`config.mk`:
```
export PLATFORM = ihp-sg13g2
export DESIGN_NAME = fir_stream_ctrl
export DESIGN_NICKNAME = d
export VERILOG_FILES = /design/src/rtl/fir_stream_ctrl.sv
export SDC_FILE = /design/constraint.sdc
export NUM_CORES = 1
export LEC_CHECK = 0
export BUFFER_PORTS_ARGS = -buffer_cell sg13g2_buf_2
export CAP_MARGIN = 20
export CORE_MARGIN = 18
export CORE_UTILIZATION = 48
export CTS_CLUSTER_DIAMETER = 120
export DETAILED_ROUTE_END_ITERATION = 8
export GPL_TIMING_DRIVEN = 0
export PLACE_DENSITY = 0.92
export SETUP_SLACK_MARGIN = 0.4
export SYNTH_ARGS = -nofsm -noshare
export SYNTH_HDL_FRONTEND = slang
export SYNTH_SLANG_ARGS = --single-unit
export TNS_END_PERCENT = 5
```
`constraint.sdc`:
```
create_clock -name clk -period 2.9 [get_ports clk]
set_clock_uncertainty 0.05 [all_clocks]
set_input_delay 0.58 -clock clk [delete_from_list [all_inputs] [get_ports clk]]
set_output_delay 0.58 -clock clk [all_outputs]
set_load 0.02 [all_outputs]
```
`src/rtl/fir_stream_ctrl.sv`:
```
// Stream controller for a 3-tap transposed-form FIR datapath: accepts samples,
// sequences the datapath load strobes, presents results and drains the tail.
module fir_stream_ctrl #(
  parameter int DATAWIDTH     = 16,
  parameter int PRODUCT_WIDTH = 2 * DATAWIDTH,
  parameter int FLUSH_TAPS    = 2,
  parameter int CNT_WIDTH     = 16
) (
  input  logic                     clk,
  input  logic                     rst,
  input  logic                     in_valid,
  output logic                     in_ready,
  input  logic [DATAWIDTH-1:0]     in_data,
  input  logic                     in_last,
  output logic [DATAWIDTH-1:0]     dp_x,
  output logic                     ld_x,
  output logic                     ld_delay1,
  output logic                     ld_delay2,
  output logic                     ld_y,
  input  logic [PRODUCT_WIDTH-1:0] dp_y,
  output logic                     out_valid,
  input  logic                     out_ready,
  output logic [PRODUCT_WIDTH-1:0] out_data,
  output logic                     out_last,
  output logic [CNT_WIDTH-1:0]     sample_count
);

  localparam int FC_W = (FLUSH_TAPS < 2) ? 1 : $clog2(FLUSH_TAPS + 1);

  typedef enum logic [1:0] {IDLE, CALC, OUT, FLUSH} state_t;

  state_t              state, state_nxt;
  logic                last_pend, last_pend_nxt;
  logic [FC_W-1:0]     flush_cnt, flush_cnt_nxt;
  logic [CNT_WIDTH-1:0] count_q, count_nxt;

  assign out_data     = dp_y;
  assign sample_count = count_q;

  always_ff @(posedge clk) begin
    if (!rst) begin
      state     <= IDLE;
      last_pend <= 1'b0;
      flush_cnt <= '0;
      count_q   <= '0;
    end else begin
      state     <= state_nxt;
      last_pend <= last_pend_nxt;
      flush_cnt <= flush_cnt_nxt;
      count_q   <= count_nxt;
    end
  end

  // Both streams transfer on a rising clk edge where valid && ready; the
  // result beat holds out_data stable until out_ready is seen.
  always_comb begin
    state_nxt     = state;
    last_pend_nxt = last_pend;
    flush_cnt_nxt = flush_cnt;
    count_nxt     = count_q;
    in_ready      = 1'b0;
    dp_x          = '0;
    ld_x          = 1'b0;
    ld_delay1     = 1'b0;
    ld_delay2     = 1'b0;
    ld_y          = 1'b0;
    out_valid     = 1'b0;
    out_last      = 1'b0;

    case (state)
      IDLE: begin
        in_ready = 1'b1;
        dp_x     = in_data;
        if (in_valid) begin
          ld_x          = 1'b1;
          last_pend_nxt = in_last;
          if (count_q != '1) count_nxt = count_q + CNT_WIDTH'(1);
          state_nxt = CALC;
        end
      end
      CALC: begin
        ld_delay1 = 1'b1;
        ld_delay2 = 1'b1;
        ld_y      = 1'b1;
        state_nxt = OUT;
      end
      OUT: begin
        out_valid = 1'b1;
        out_last  = last_pend && (flush_cnt == FC_W'(1));
        if (out_ready) begin
          if (last_pend && flush_cnt == '0) begin
            flush_cnt_nxt = FC_W'(FLUSH_TAPS);
            state_nxt     = FLUSH;
          end else if (last_pend && flush_cnt > FC_W'(1)) begin
            flush_cnt_nxt = flush_cnt - FC_W'(1);
            state_nxt     = FLUSH;
          end else if (last_pend) begin
            last_pend_nxt = 1'b0;
            flush_cnt_nxt = '0;
            count_nxt     = '0;
            state_nxt     = IDLE;
          end else begin
            state_nxt = IDLE;
          end
        end
      end
      FLUSH: begin
        // A zero sample pushes the remaining taps out of the delay line.
        ld_x      = 1'b1;
        state_nxt = CALC;
      end
      default: state_nxt = IDLE;
    endcase

    if (!rst) begin
      in_ready  = 1'b0;
      dp_x      = '0;
      ld_x      = 1'b0;
      ld_delay1 = 1'b0;
      ld_delay2 = 1'b0;
      ld_y      = 1'b0;
      out_valid = 1'b0;
      out_last  = 1'b0;
    end
  end

endmodule

```
# Word-level counts from Yosys, hierarchy flattened
# Index checks and enable logic that the tools add are counted.
[word_totals]
ff_bits = 21
output_inout_bits = 71
elab_cells = 62
[op_classes]
add_sub_neg = 2
magnitude_cmp = 1
n_eq_ne = 11
muxes = 33
n_reduce_logical = 11
[ops]
columns = ["cell", "count"]
rows = [
  ["16-bit two-way mux", 8],
  ["16-bit one-hot mux with 2 select lines", 1],
  ["16-bit by 1-bit adder with 16-bit output, second input constant", 1],
  ["16-bit != test, second input constant", 1],
  ["1-bit two-way mux", 14],
  ["2-bit two-way mux", 7],
  ["2-bit != test, second input constant", 6],
  ["2-bit one-hot mux with 4 select lines", 1],
  ["7-bit AND reduction", 1],
  ["5-bit AND reduction", 1],
  ["2-bit by 1-bit equality test with 1-bit output, second input constant", 2],
  ["2-bit equality test, second input constant", 2],
  ["2-bit logical NOT", 2],
  ["1-bit one-hot mux with 2 select lines", 2],
  ["1-bit logical AND", 3],
  ["3-bit AND reduction", 1],
  ["3-bit nonzero test", 1],
  ["2-bit by 1-bit greater-than comparator with 1-bit output, second input constant", 1],
  ["2-bit AND reduction", 1],
  ["2-bit nonzero test", 1],
  ["2-bit by 1-bit subtractor with 2-bit output, second input constant", 1],
]

# Logic depth before layout (Yosys ltp)
# Gate-level depths: netlist of the first run.
[depth]
depth_word = 6
mapped_depth = 7
ltp_nobuf = 5

# Worst setup path before layout of the first run
# Ideal clock, no wire load.
[synth_timing]
path_kind = "input-to-output"
startpoint = "in rst"
endpoint = "out dp_x[10]"
arrival_ns = 1.140
t_required_ns = 2.270
slack_ns = 1.130
path_stages = 4
path_buffers = 2
path_cell_list = "and2_1 buf_1 buf_1 and2_1"
[synth_between]
elab_chain_len = 1
[synth_lines]
columns = ["item", "line_no", "source"]
rows = [
  ["start, declared", "10", "input logic rst,"],
  ["16-bit two-way mux", "115", "if (!rst) begin"],
  ["end, declared", "15", "output logic [DATAWIDTH-1:0] dp_x,"],
]
# Every way passes these cells.

# Worst setup path after layout of the first run
[layout_timing]
startpoint = "in rst"
endpoint = "out out_valid"
[layout_between]
elab_chain_len = 1
[layout_lines]
columns = ["item", "line_no", "source"]
rows = [
  ["1-bit two-way mux", "115", ""],
  ["end, declared", "21", "output logic out_valid,"],
]
# Every way passes these cells.

==> results.json, run 1 <==
{
  "critPathMaxFanout": 8,
  "synth.top_cell.area_share_pct": 35.5,
  "synth_seq_area_share_pct": 35.5,
  "start_util_pct": 49.5,
  "crit_top_cell": "buf_1",
  "cts-root-buf": "buf_4",
  "critPathLaunch": "rst",
  "outcome": "completed",
  "worstSetupPathDepth": 8,
  "cp-start-kind": "input port",
  "final_cells": 353,
  "dp.cells": 345,
  "yosysUniqueCellTypes": 28,
  "final_max_slew_viol_count": 0,
  "postCtsHoldBufs": 0,
  "crit_chain": "buf_2, inv_1, buf_1, buf_1, buf_1, buf_1, nor2_1, buf_2",
  "die-height_um": 114,
  "cts_tree": "done",
  "htree_num_levels": 2,
  "dr.pass1.iters": 4,
  "worst_pin_slew_ns": 0.226,
  "syn_inst": 226,
  "ys_top_cells_by_area": "dfrbpq_1 (36%), buf_1 (10%), and2_1 (8.5%)",
  "holdWs_ns": 0.266,
  "layout-drive-gt1-share_pct": 30.0,
  "synth.ff_latch_count": 21,
  "fin_util_pct": 68.7,
  "rr_worst_depth": 8,
  "synth_area_um2": 2890,
  "core-area_um2": 5840,
  "overflow": 0,
  "critPathSlowestCell": "buf_1",
  "antenna_found_initial": 0,
  "clkSinkCount": 21,
  "postRouteAntennaNets": 0,
  "clk_latency_ns": 0.20,
  "r2r-start": "sample_count[0]$_SDFFE_PN0P_",
  "io_pins": 124,
  "slowest_delay_ns": 0.19,
  "yosysWarnings": 1,
  "p_leak_nw": 134,
  "r2r_setup_slack_ns": 1.39,
  "final_common_cell": "buf_2",
  "hp-class": "reg2reg",
  "setup_viol": 0,
  "clock.fmax_mhz": 472,
  "ir_drop_v": 0.00229,
  "tapCellCount": 0,
  "detailed_place_hpwl_um": 6920,
  "cts_setup_buffers": 0,
  "area_growth_pct": 38.6,
  "powerDensity_nw_per_um2": 167,
  "hold_viol_final": 0,
  "drt_wl_total_um": 8270,
  "viasPerCell": 5.30,
  "drv_fanout": 0,
  "critPathArrivalTime_ns": 1.49,
  "crit_buf_inv": 7,
  "worstSetupEndpoint": "out_valid",
  "finalCritPeriodShare_pct": 73.1,
  "fin_nets": 405,
  "critPathKind": "in2out",
  "grt_max_degree": 9,
  "dieArea_um2": 12900,
  "path_clk_slew_ns": 0.05,
  "dr.first_iter.drc_count": 202,
  "max_slew_margin_pct": 91.0,
  "hold_depth": 2,
  "num_rows": 20,
  "cts_resized": 0,
  "routedWlPerCell_um": 23.4,
  "rsz0062_at_grt": "false",
  "yosysTopAreaCell": "dfrbpq_1",
  "drc": 0,
  "vias": 1870,
  "ys.flop_type": "dfrbpq_1",
  "final_cell_mix": "buf_2 (92), buf_1 (49), and2_1 (27), a21oi_1 (26)",
  "critPathTopFamily": "buffers and inverters",
  "grt_pass1_wl_um": 11900,
  "setup_tns_ns": 0,
  "cts_made_buffers": 5,
  "fin_crit_ns": 2.12,
  "clockBufferDepth": 2,
  "endpoint_kind": "output pin",
  "required_ns": 2.27,
  "drv_cap": 0,
  "track_usage_pct": 8.43,
  "n_antenna_cell": 0,
  "fp.dieW_um": 114,
  "portBuffers": 91,
  "grt_pass1_vias": 1786,
  "gp_congestion": 0.505,
  "reg2reg_to": "sample_count[1]$_SDFFE_PN0P_",
  "postSynthAreaPerCell_um2": 12.8
}
==> worst reg2reg max path, delay by kind of cell (launching register included) <==
kind                   cells  stage delay, ns
AO/OA/AOI/OAI              1            0.13
buffers and inverters      3            0.31
flip-flops                 1            0.25
AND/OR/NAND/NOR            4            0.61
==> kinds of logic after synthesis <==
logic type      after synthesis  synth area share, %
simple gates                 98                 31.2
buf+inv                      54                 15.4
compound gates               51                 17.1
flops                        21                 35.5
xor+xnor                      1                0.502
other cells                   1                0.251
==> synthesized netlist by cell type, drive strengths merged (3+ instances only) <==
cell type   n
inv         7
a221oi      4
a22oi       3
nand2      13
nor4        3
dfrbpq     21
nand3       3
nand2b      5
nor2       17
and4        5
a21oi      27
o21ai      17
nor2b       4
buf        47
and2       27
nor3       11
nand4       5
and3        4
==> flip-flops by register name, summed over array words and instances, names as in the netlist <==
signal,count
state,2
sample_count,16
flush_cnt,2
last_pend,1
==> how the worst min path moves through the flow <==
stage / slack (ns) / end / start
after floorplan: 0.25 / flush_cnt[0]$_SDFFE_PN0P_ / flush_cnt[0]$_SDFFE_PN0P_
after global placement: 0.24 / sample_count[15]$_SDFFE_PN0P_ / sample_count[15]$_SDFFE_PN0P_
after detailed placement: 0.24 / sample_count[15]$_SDFFE_PN0P_ / sample_count[15]$_SDFFE_PN0P_
after CTS: 0.26 / sample_count[15]$_SDFFE_PN0P_ / sample_count[15]$_SDFFE_PN0P_
after global routing: 0.29 / sample_count[15]$_SDFFE_PN0P_ / sample_count[15]$_SDFFE_PN0P_
final: 0.27 / sample_count[15]$_SDFFE_PN0P_ / sample_count[15]$_SDFFE_PN0P_
==> per-layer routing <==
layer / vias up / routed length (um) / share of wire (%) / GRT usage, %
Metal5: - / 0 / 0 / 0
Metal4: 0 / 314 / 3.8 / 0
Metal3: 62 / 3570 / 43 / 12.6
Metal2: 824 / 4380 / 53 / 22.3
Metal1: 984 / - / - / -
==> metrics by stage <==
stage | total power (W) | setup WS [ns] | instance area, um2
floorplan | 0.000481 | 1.13 | 3040
global placement | 0.000530 | 0.941 | 3860
detailed placement | 0.000536 | 0.775 | 3920
CTS | 0.000673 | 0.764 | 4010
global route | 0.000699 | 0.656 | 4010
finish | 0.000669 | 0.780 | 4010
==> report_power, final <==
part	switching (W)	internal (W)	total [W]
sequential	0.00000391	0.000397	0.000401
combinational	0.0000760	0.0000543	0.000130
clock	0.0000711	0.0000667	0.000138
total	0.000151	0.000518	0.000669
==> area by class of cell <==
type	count	area, um2
timing repair buffer	99	884
clock buffer	5	72.6
clock inverter	3	16.3
multi-input combinational	150	1410
tie	21	152
fill	331	1830
inverter	7	38.1
sequential	21	1030
buffer	47	406
(Power assumes the default switching activity.)
==> run 2, diff against run 1 <==
- ABC_AREA: default -> 1
- CORE_UTILIZATION: 48 -> 44
- PLACE_DENSITY: 0.92 -> 0.86
- clock period: 2.9 -> 2.19 ns (I/O delays scaled with it)
==> run 2 against run 1 <==
  * Flip-flop and latch count is the same
  * Setup slack got worse by 0.42 ns
  * Routed wire length is 5.4% higher
  * Clock-buffer cell count is the same
  * Non-clock buffer count increased by 21
  * Total power increased by 100%
  * Sequential share of layout area fell by 1.2 points
==> results.json, run 2 <==
{
  "gp_congestion": 0.583,
  "powerDensity_nw_per_um2": 322,
  "cts_made_buffers": 5,
  "syn_inst": 247,
  "fin_nets": 452,
  "critPathKind": "reg2reg",
  "postSynthAreaPerCell_um2": 11.7,
  "drv_fanout": 0,
  "finalCritPeriodShare_pct": 83.6,
  "grt_max_degree": 9,
  "dr.pass1.iters": 4,
  "synth_seq_area_share_pct": 35.7,
  "drv_cap": 0,
  "num_rows": 21,
  "dieArea_um2": 13700,
  "htree_num_levels": 2,
  "final_common_cell": "buf_2",
  "start_util_pct": 45.0,
  "critPathMaxFanout": 8,
  "synth.ff_latch_count": 21,
  "die-height_um": 117,
  "ys_top_cells_by_area": "dfrbpq_1 (36%), buf_1 (9.8%), nand3_1 (8.2%)",
  "portBuffers": 91,
  "ys.flop_type": "dfrbpq_1",
  "hold_depth": 2,
  "synth_area_um2": 2880,
  "antenna_found_initial": 0,
  "tapCellCount": 0,
  "routedWlPerCell_um": 21.8,
  "place_area_um2": 3910,
  "synth.top_cell.area_share_pct": 35.7,
  "drc": 0,
  "cts-root-buf": "buf_4",
  "detailed_place_hpwl_um": 6930,
  "cp-start-kind": "register",
  "yosysWarnings": 1,
  "drt_wl_total_um": 8720,
  "area_growth_pct": 47.4,
  "hp-class": "reg2reg",
  "track_usage_pct": 8.42,
  "core-area_um2": 6400,
  "layout-drive-gt1-share_pct": 33.5,
  "rr_worst_depth": 13,
  "dr.first_iter.drc_count": 109,
  "clk_latency_ns": 0.19,
  "ir_drop_v": 0.00288,
  "hold_viol_final": 0,
  "grt_pass1_wl_um": 12700,
  "clockBufferDepth": 2,
  "path_clk_slew_ns": 0.05,
  "endpoint_kind": "register",
  "synth_commonest_cells": "buf_1 (39), nand2_1 (32), inv_1 (28), nor2_1 (28), nand3_1 (26)",
  "viasPerCell": 5.00,
  "io_pins": 124,
  "fp.dieW_um": 117,
  "grt_pass1_vias": 1863,
  "n_antenna_cell": 0,
  "synth_most_common_cell": "buf_1",
  "fin_util_pct": 66.3,
  "clock.fmax_mhz": 546,
  "worst_pin_slew_ns": 0.177,
  "setup_viol": 0,
  "required_ns": 2.20,
  "yosysTopAreaCell": "dfrbpq_1",
  "largest_reg_flops": 16,
  "fin_crit_ns": 1.83,
  "final_cell_area_um2": 4250,
  "p_leak_nw": 156,
  "yosysUniqueCellTypes": 22,
  "overflow": 0,
  "holdWs_ns": 0.266,
  "clkSinkCount": 21,
  "max_slew_margin_pct": 92.9,
  "final_cell_mix": "buf_2 (97), buf_1 (65), nand2_1 (32), inv_1 (31), nand3_1 (26)",
  "postRouteAntennaNets": 0,
  "final_max_slew_viol_count": 0,
  "outcome": "completed",
  "critPathArrivalTime_ns": 1.84,
  "cts_tree": "done",
  "rsz0062_at_grt": "true",
  "vias": 2000
}
[run 2: changes by cell type after synthesis, sizes merged, moves of 5 or more]
cell and change:
nor2 +21, nor2b +15, a21oi -12, and2 -26, nand2 +21, buf -5, nand3 +23, and4 -5
o21ai -13, inv +22
[run 2: final timing paths]
path / startpoint / to / slack (ns)
setup / recovery: state[1]$_SDFFE_PN0P_ / sample_count[13]$_SDFFE_PN0P_ / 0.36
setup reg to reg: state[1]$_SDFFE_PN0P_ / sample_count[13]$_SDFFE_PN0P_ / 0.36
hold / removal: sample_count[2]$_SDFFE_PN0P_ / sample_count[2]$_SDFFE_PN0P_ / 0.27
hold reg to reg: sample_count[2]$_SDFFE_PN0P_ / sample_count[2]$_SDFFE_PN0P_ / 0.27
[run 2: timing repair]
action | 4_1_cts | 5_1_grt
setup endpoints to repair | 19 | 27
gates resized for setup | 10 | 7
setup buffers | 15 | 11
pin swaps | 6 | 3
hold buffers | 0 | 0
endpoints found under the hold margin | 0 | 0
[run 2: metal layers]
layer   global-route usage [%]  wire (um)
Metal2                    23.9       4910
Metal3                    11.5       3200
Metal4                       0        567
Metal5                       0         33
[run 2: final cells by class]
type / instances / area, um2
clock buffer: 5 / 72.6
fill: 359 / 2160
multi-input combinational: 154 / 1370
inverter: 29 / 163
clock inverter: 3 / 16.3
timing repair buffer: 125 / 1100
buffer: 42 / 336
tie: 21 / 152
sequential: 21 / 1040
[run 2: critical path, stage by stage (launching register included)]
cell      delay, ns
dfrbpq_1       0.21
inv_1          0.06
nor2_2         0.05
buf_2          0.09
buf_2          0.12
nand2_1        0.07
o21ai_1        0.09
nor2_1         0.10
nand2_1        0.11
a21oi_2        0.15
buf_1          0.13
buf_1          0.18
nand3_1        0.16
a21oi_2        0.11
[run 2: report_power, final]
group	switching [W]	total (W)	internal [W]
logic	0.000312	0.000538	0.000226
registers	0.0000401	0.000648	0.000608
clock network	0.0000920	0.000180	0.0000883
total	0.000444	0.00137	0.000922
[run 2: metrics by stage]
step           TNS [ns]  cells  power [W]  worst slack (ns)
2_1_floorplan         0    267   0.000968             0.460
3_3_place_gp          0    358    0.00112             0.297
3_5_place_dp    -0.0132    366    0.00114           -0.0130
4_1_cts               0    389    0.00134             0.363
5_1_grt               0    400    0.00145             0.228
6_report              0    400    0.00137             0.358
[run 2: logic make-up after synthesis]
logic type / after synthesis / synth area share [%]
AND/OR/NAND/NOR: 135 / 40.5
other: 1 / 0.252
AO/OA/AOI/OAI: 19 / 6.18
buffers and inverters: 71 / 17.3
flip-flops: 21 / 35.7
==> run 3, diff against run 2 <==
- CORE_UTILIZATION: 44 -> 40
- PLACE_DENSITY: 0.86 -> 0.82
- clock period: 2.19 -> 1.5 ns (I/O delays scaled with it)
==> run 3 against run 2 <==
  * Highest routed layer unchanged
  * Sequential share of layout area shrank 2.1 points
  * First-iteration DRC count increased by 38%
  * Cell count increased by 1.5%
  * Worst hold slack worse by 0.021 ns
  * Clock-buffer cell count unchanged
  * Combinational power increased by 78%
  * The flow now finishes with violations (negative setup slack)
  * Setup slack worse by 0.68 ns
  * Routed wire length is 4.6% higher
==> results.json, run 3 (synthesis results as in run 2) <==
{
  "cts_tree": "done",
  "fin_nets": 458,
  "num_rows": 22,
  "area.sequential_um2": 1040,
  "antenna_found_initial": 0,
  "viasPerCell": 4.93,
  "tapCellCount": 0,
  "max_slew_margin_pct": 92.6,
  "track_usage_pct": 7.96,
  "critPathMaxFanout": 8,
  "reg2reg_to": "sample_count[0]$_SDFFE_PN0P_",
  "ir_drop_v": 0.00356,
  "fp.dieW_um": 121,
  "critPathLaunch": "sample_count[1]$_SDFFE_PN0P_",
  "place_area_um2": 3920,
  "hold_viol_final": 0,
  "required_ns": 1.53,
  "dieArea_um2": 14600,
  "final_max_slew_viol_count": 0,
  "setup_tns_ns": -4.35,
  "n_antenna_cell": 0,
  "drv_fanout": 0,
  "drt_wl_total_um": 9120,
  "dp.cells": 366,
  "rr_worst_depth": 14,
  "r2r-start": "sample_count[1]$_SDFFE_PN0P_",
  "vias": 2003,
  "drv_cap": 0,
  "path_clk_slew_ns": 0.05,
  "cts_made_buffers": 5,
  "endpoint_kind": "register",
  "dr.first_iter.drc_count": 150,
  "io_pins": 124,
  "area_growth_pct": 62.1,
  "clockBufferDepth": 2,
  "final_cells": 406,
  "postRouteAntennaNets": 0,
  "gp_congestion": 0.503,
  "die-height_um": 121,
  "critPathKind": "reg2reg",
  "clk_latency_ns": 0.20,
  "dr.pass1.iters": 4,
  "worstSetupEndpoint": "sample_count[0]$_SDFFE_PN0P_",
  "cts-root-buf": "buf_4",
  "start_util_pct": 41.0,
  "rsz0062_at_grt": "true",
  "swShare_pct": 32.1,
  "grt_pass1_vias": 1895,
  "clock.fmax_mhz": 548,
  "fin_util_pct": 66.5,
  "routedWlPerCell_um": 22.5,
  "final_cell_mix": "buf_2 (90), buf_1 (64), nand2_1 (30), inv_1 (26), nand3_1 (26)",
  "fillers": 355,
  "critPathArrivalTime_ns": 1.85,
  "cp-start-kind": "register",
  "fin_crit_ns": 1.82,
  "clockPowerShare_pct": 12.3,
  "htree_num_levels": 2,
  "portBuffers": 91,
  "wl_metal4_um": 478,
  "multi_input_area_um2": 1400,
  "wl_metal3_um": 3590,
  "grt_pass1_wl_um": 12800,
  "p_comb_share_pct": 44.0,
  "drc": 0,
  "detailed_place_hpwl_um": 6550,
  "core-area_um2": 7030,
  "outcome": "finished with violations",
  "final_common_cell": "buf_2",
  "finalCritPeriodShare_pct": 122,
  "p_leak_nw": 187,
  "grt_max_degree": 9,
  "switchingPower_w": 0.000698,
  "intPower_w": 0.00148,
  "layout-drive-gt1-share_pct": 38.2,
  "final_cell_area_um2": 4670,
  "routedLengthmetal2_um": 5040,
  "violations": "negative setup slack",
  "setup_viol": 16,
  "clkSinkCount": 21,
  "layout_setup_ws_ns": -0.324,
  "power_frac_seq_pct": 43.7,
  "overflow": 0,
  "largest_reg_flops": 16,
  "worst_pin_slew_ns": 0.187,
  "hp-class": "in2reg",
  "powerDensity_nw_per_um2": 466,
  "r2r_setup_slack_ns": -0.32
}
run 3: cell types whose count changed in the layout (fill, tap and decap cells not counted), moves of 3 or more:
cell     before  now
nor2b_1      19   15
nor2b_2       0    4
buf_2        97   90
buf_8         1   10
inv_1        31   26
inv_2         0    3
buf_16        0    5
run 3: how the worst min path moves through the flow:
stage	start	endpoint	slack (ns)	cells past startpoint
after detailed placement	sample_count[3]$_SDFFE_PN0P_	sample_count[3]$_SDFFE_PN0P_	0.25	2
final	in_last	last_pend$_SDFFE_PN0P_	0.24	3
after global routing	in_last	last_pend$_SDFFE_PN0P_	0.24	3
after CTS	in_last	last_pend$_SDFFE_PN0P_	0.24	3
after global placement	sample_count[3]$_SDFFE_PN0P_	sample_count[3]$_SDFFE_PN0P_	0.25	2
after floorplan	flush_cnt[1]$_SDFFE_PN0P_	flush_cnt[1]$_SDFFE_PN0P_	0.24	2
run 3: through the flow:
stage	power [W]	setup WS (ns)	hold slack (ns)
2_1_floorplan	0.00142	-0.209	0.242
3_3_place_gp	0.00164	-0.384	0.249
3_5_place_dp	0.00167	-0.653	0.252
4_1_cts	0.00213	-0.179	0.239
5_1_grt	0.00229	-0.453	0.237
6_report	0.00218	-0.324	0.244
run 3: area by class of cell:
cell class,count,share of cell area [%]
repair buffers,131,30.0
multi-input cells,154,30.0
flip-flops and latches,21,22.3
plain buffers,42,8.59
inverters,29,4.00
tie cells,21,3.26
clock buffers,5,1.55
clock inverters,3,0.350
run 3: critical path: stages, from the launching register on:
cell,delay [ns]
dfrbpq_2,0.20
nand2_2,0.06
buf_4,0.08
nor3_2,0.08
nand4_1,0.18
nor3_2,0.14
nand4_1,0.19
nor3_2,0.16
nand4_1,0.12
buf_4,0.12
buf_8,0.08
buf_16,0.07
nand3_1,0.04
nand2_1,0.09
nor2_2,0.07
run 3: repair_timing:
item / CTS / global route
setup buffers: 30 / 2
endpoints found under the setup margin: 43 / 43
hold buffers: 0 / 0
gates resized for setup: 48 / 10
pin swaps: 15 / 12
run 3: layer usage:
layer	global-route usage (%)	part of all wire, %	vias to the layer above
Metal5	0	0.033	-
Metal4	0.394	5.2	2
Metal3	11.6	39	79
Metal2	21.0	55	868
Metal1	-	-	1054
run 3: power groups by stage:
stage               Clock (W)  Sequential (W)  Combinational [W]
finish               0.000267        0.000951           0.000959
global route         0.000300        0.000959            0.00103
CTS                  0.000275        0.000950           0.000904
detailed placement          0        0.000961           0.000708
global placement            0        0.000958           0.000683
floorplan                   0        0.000993           0.000427
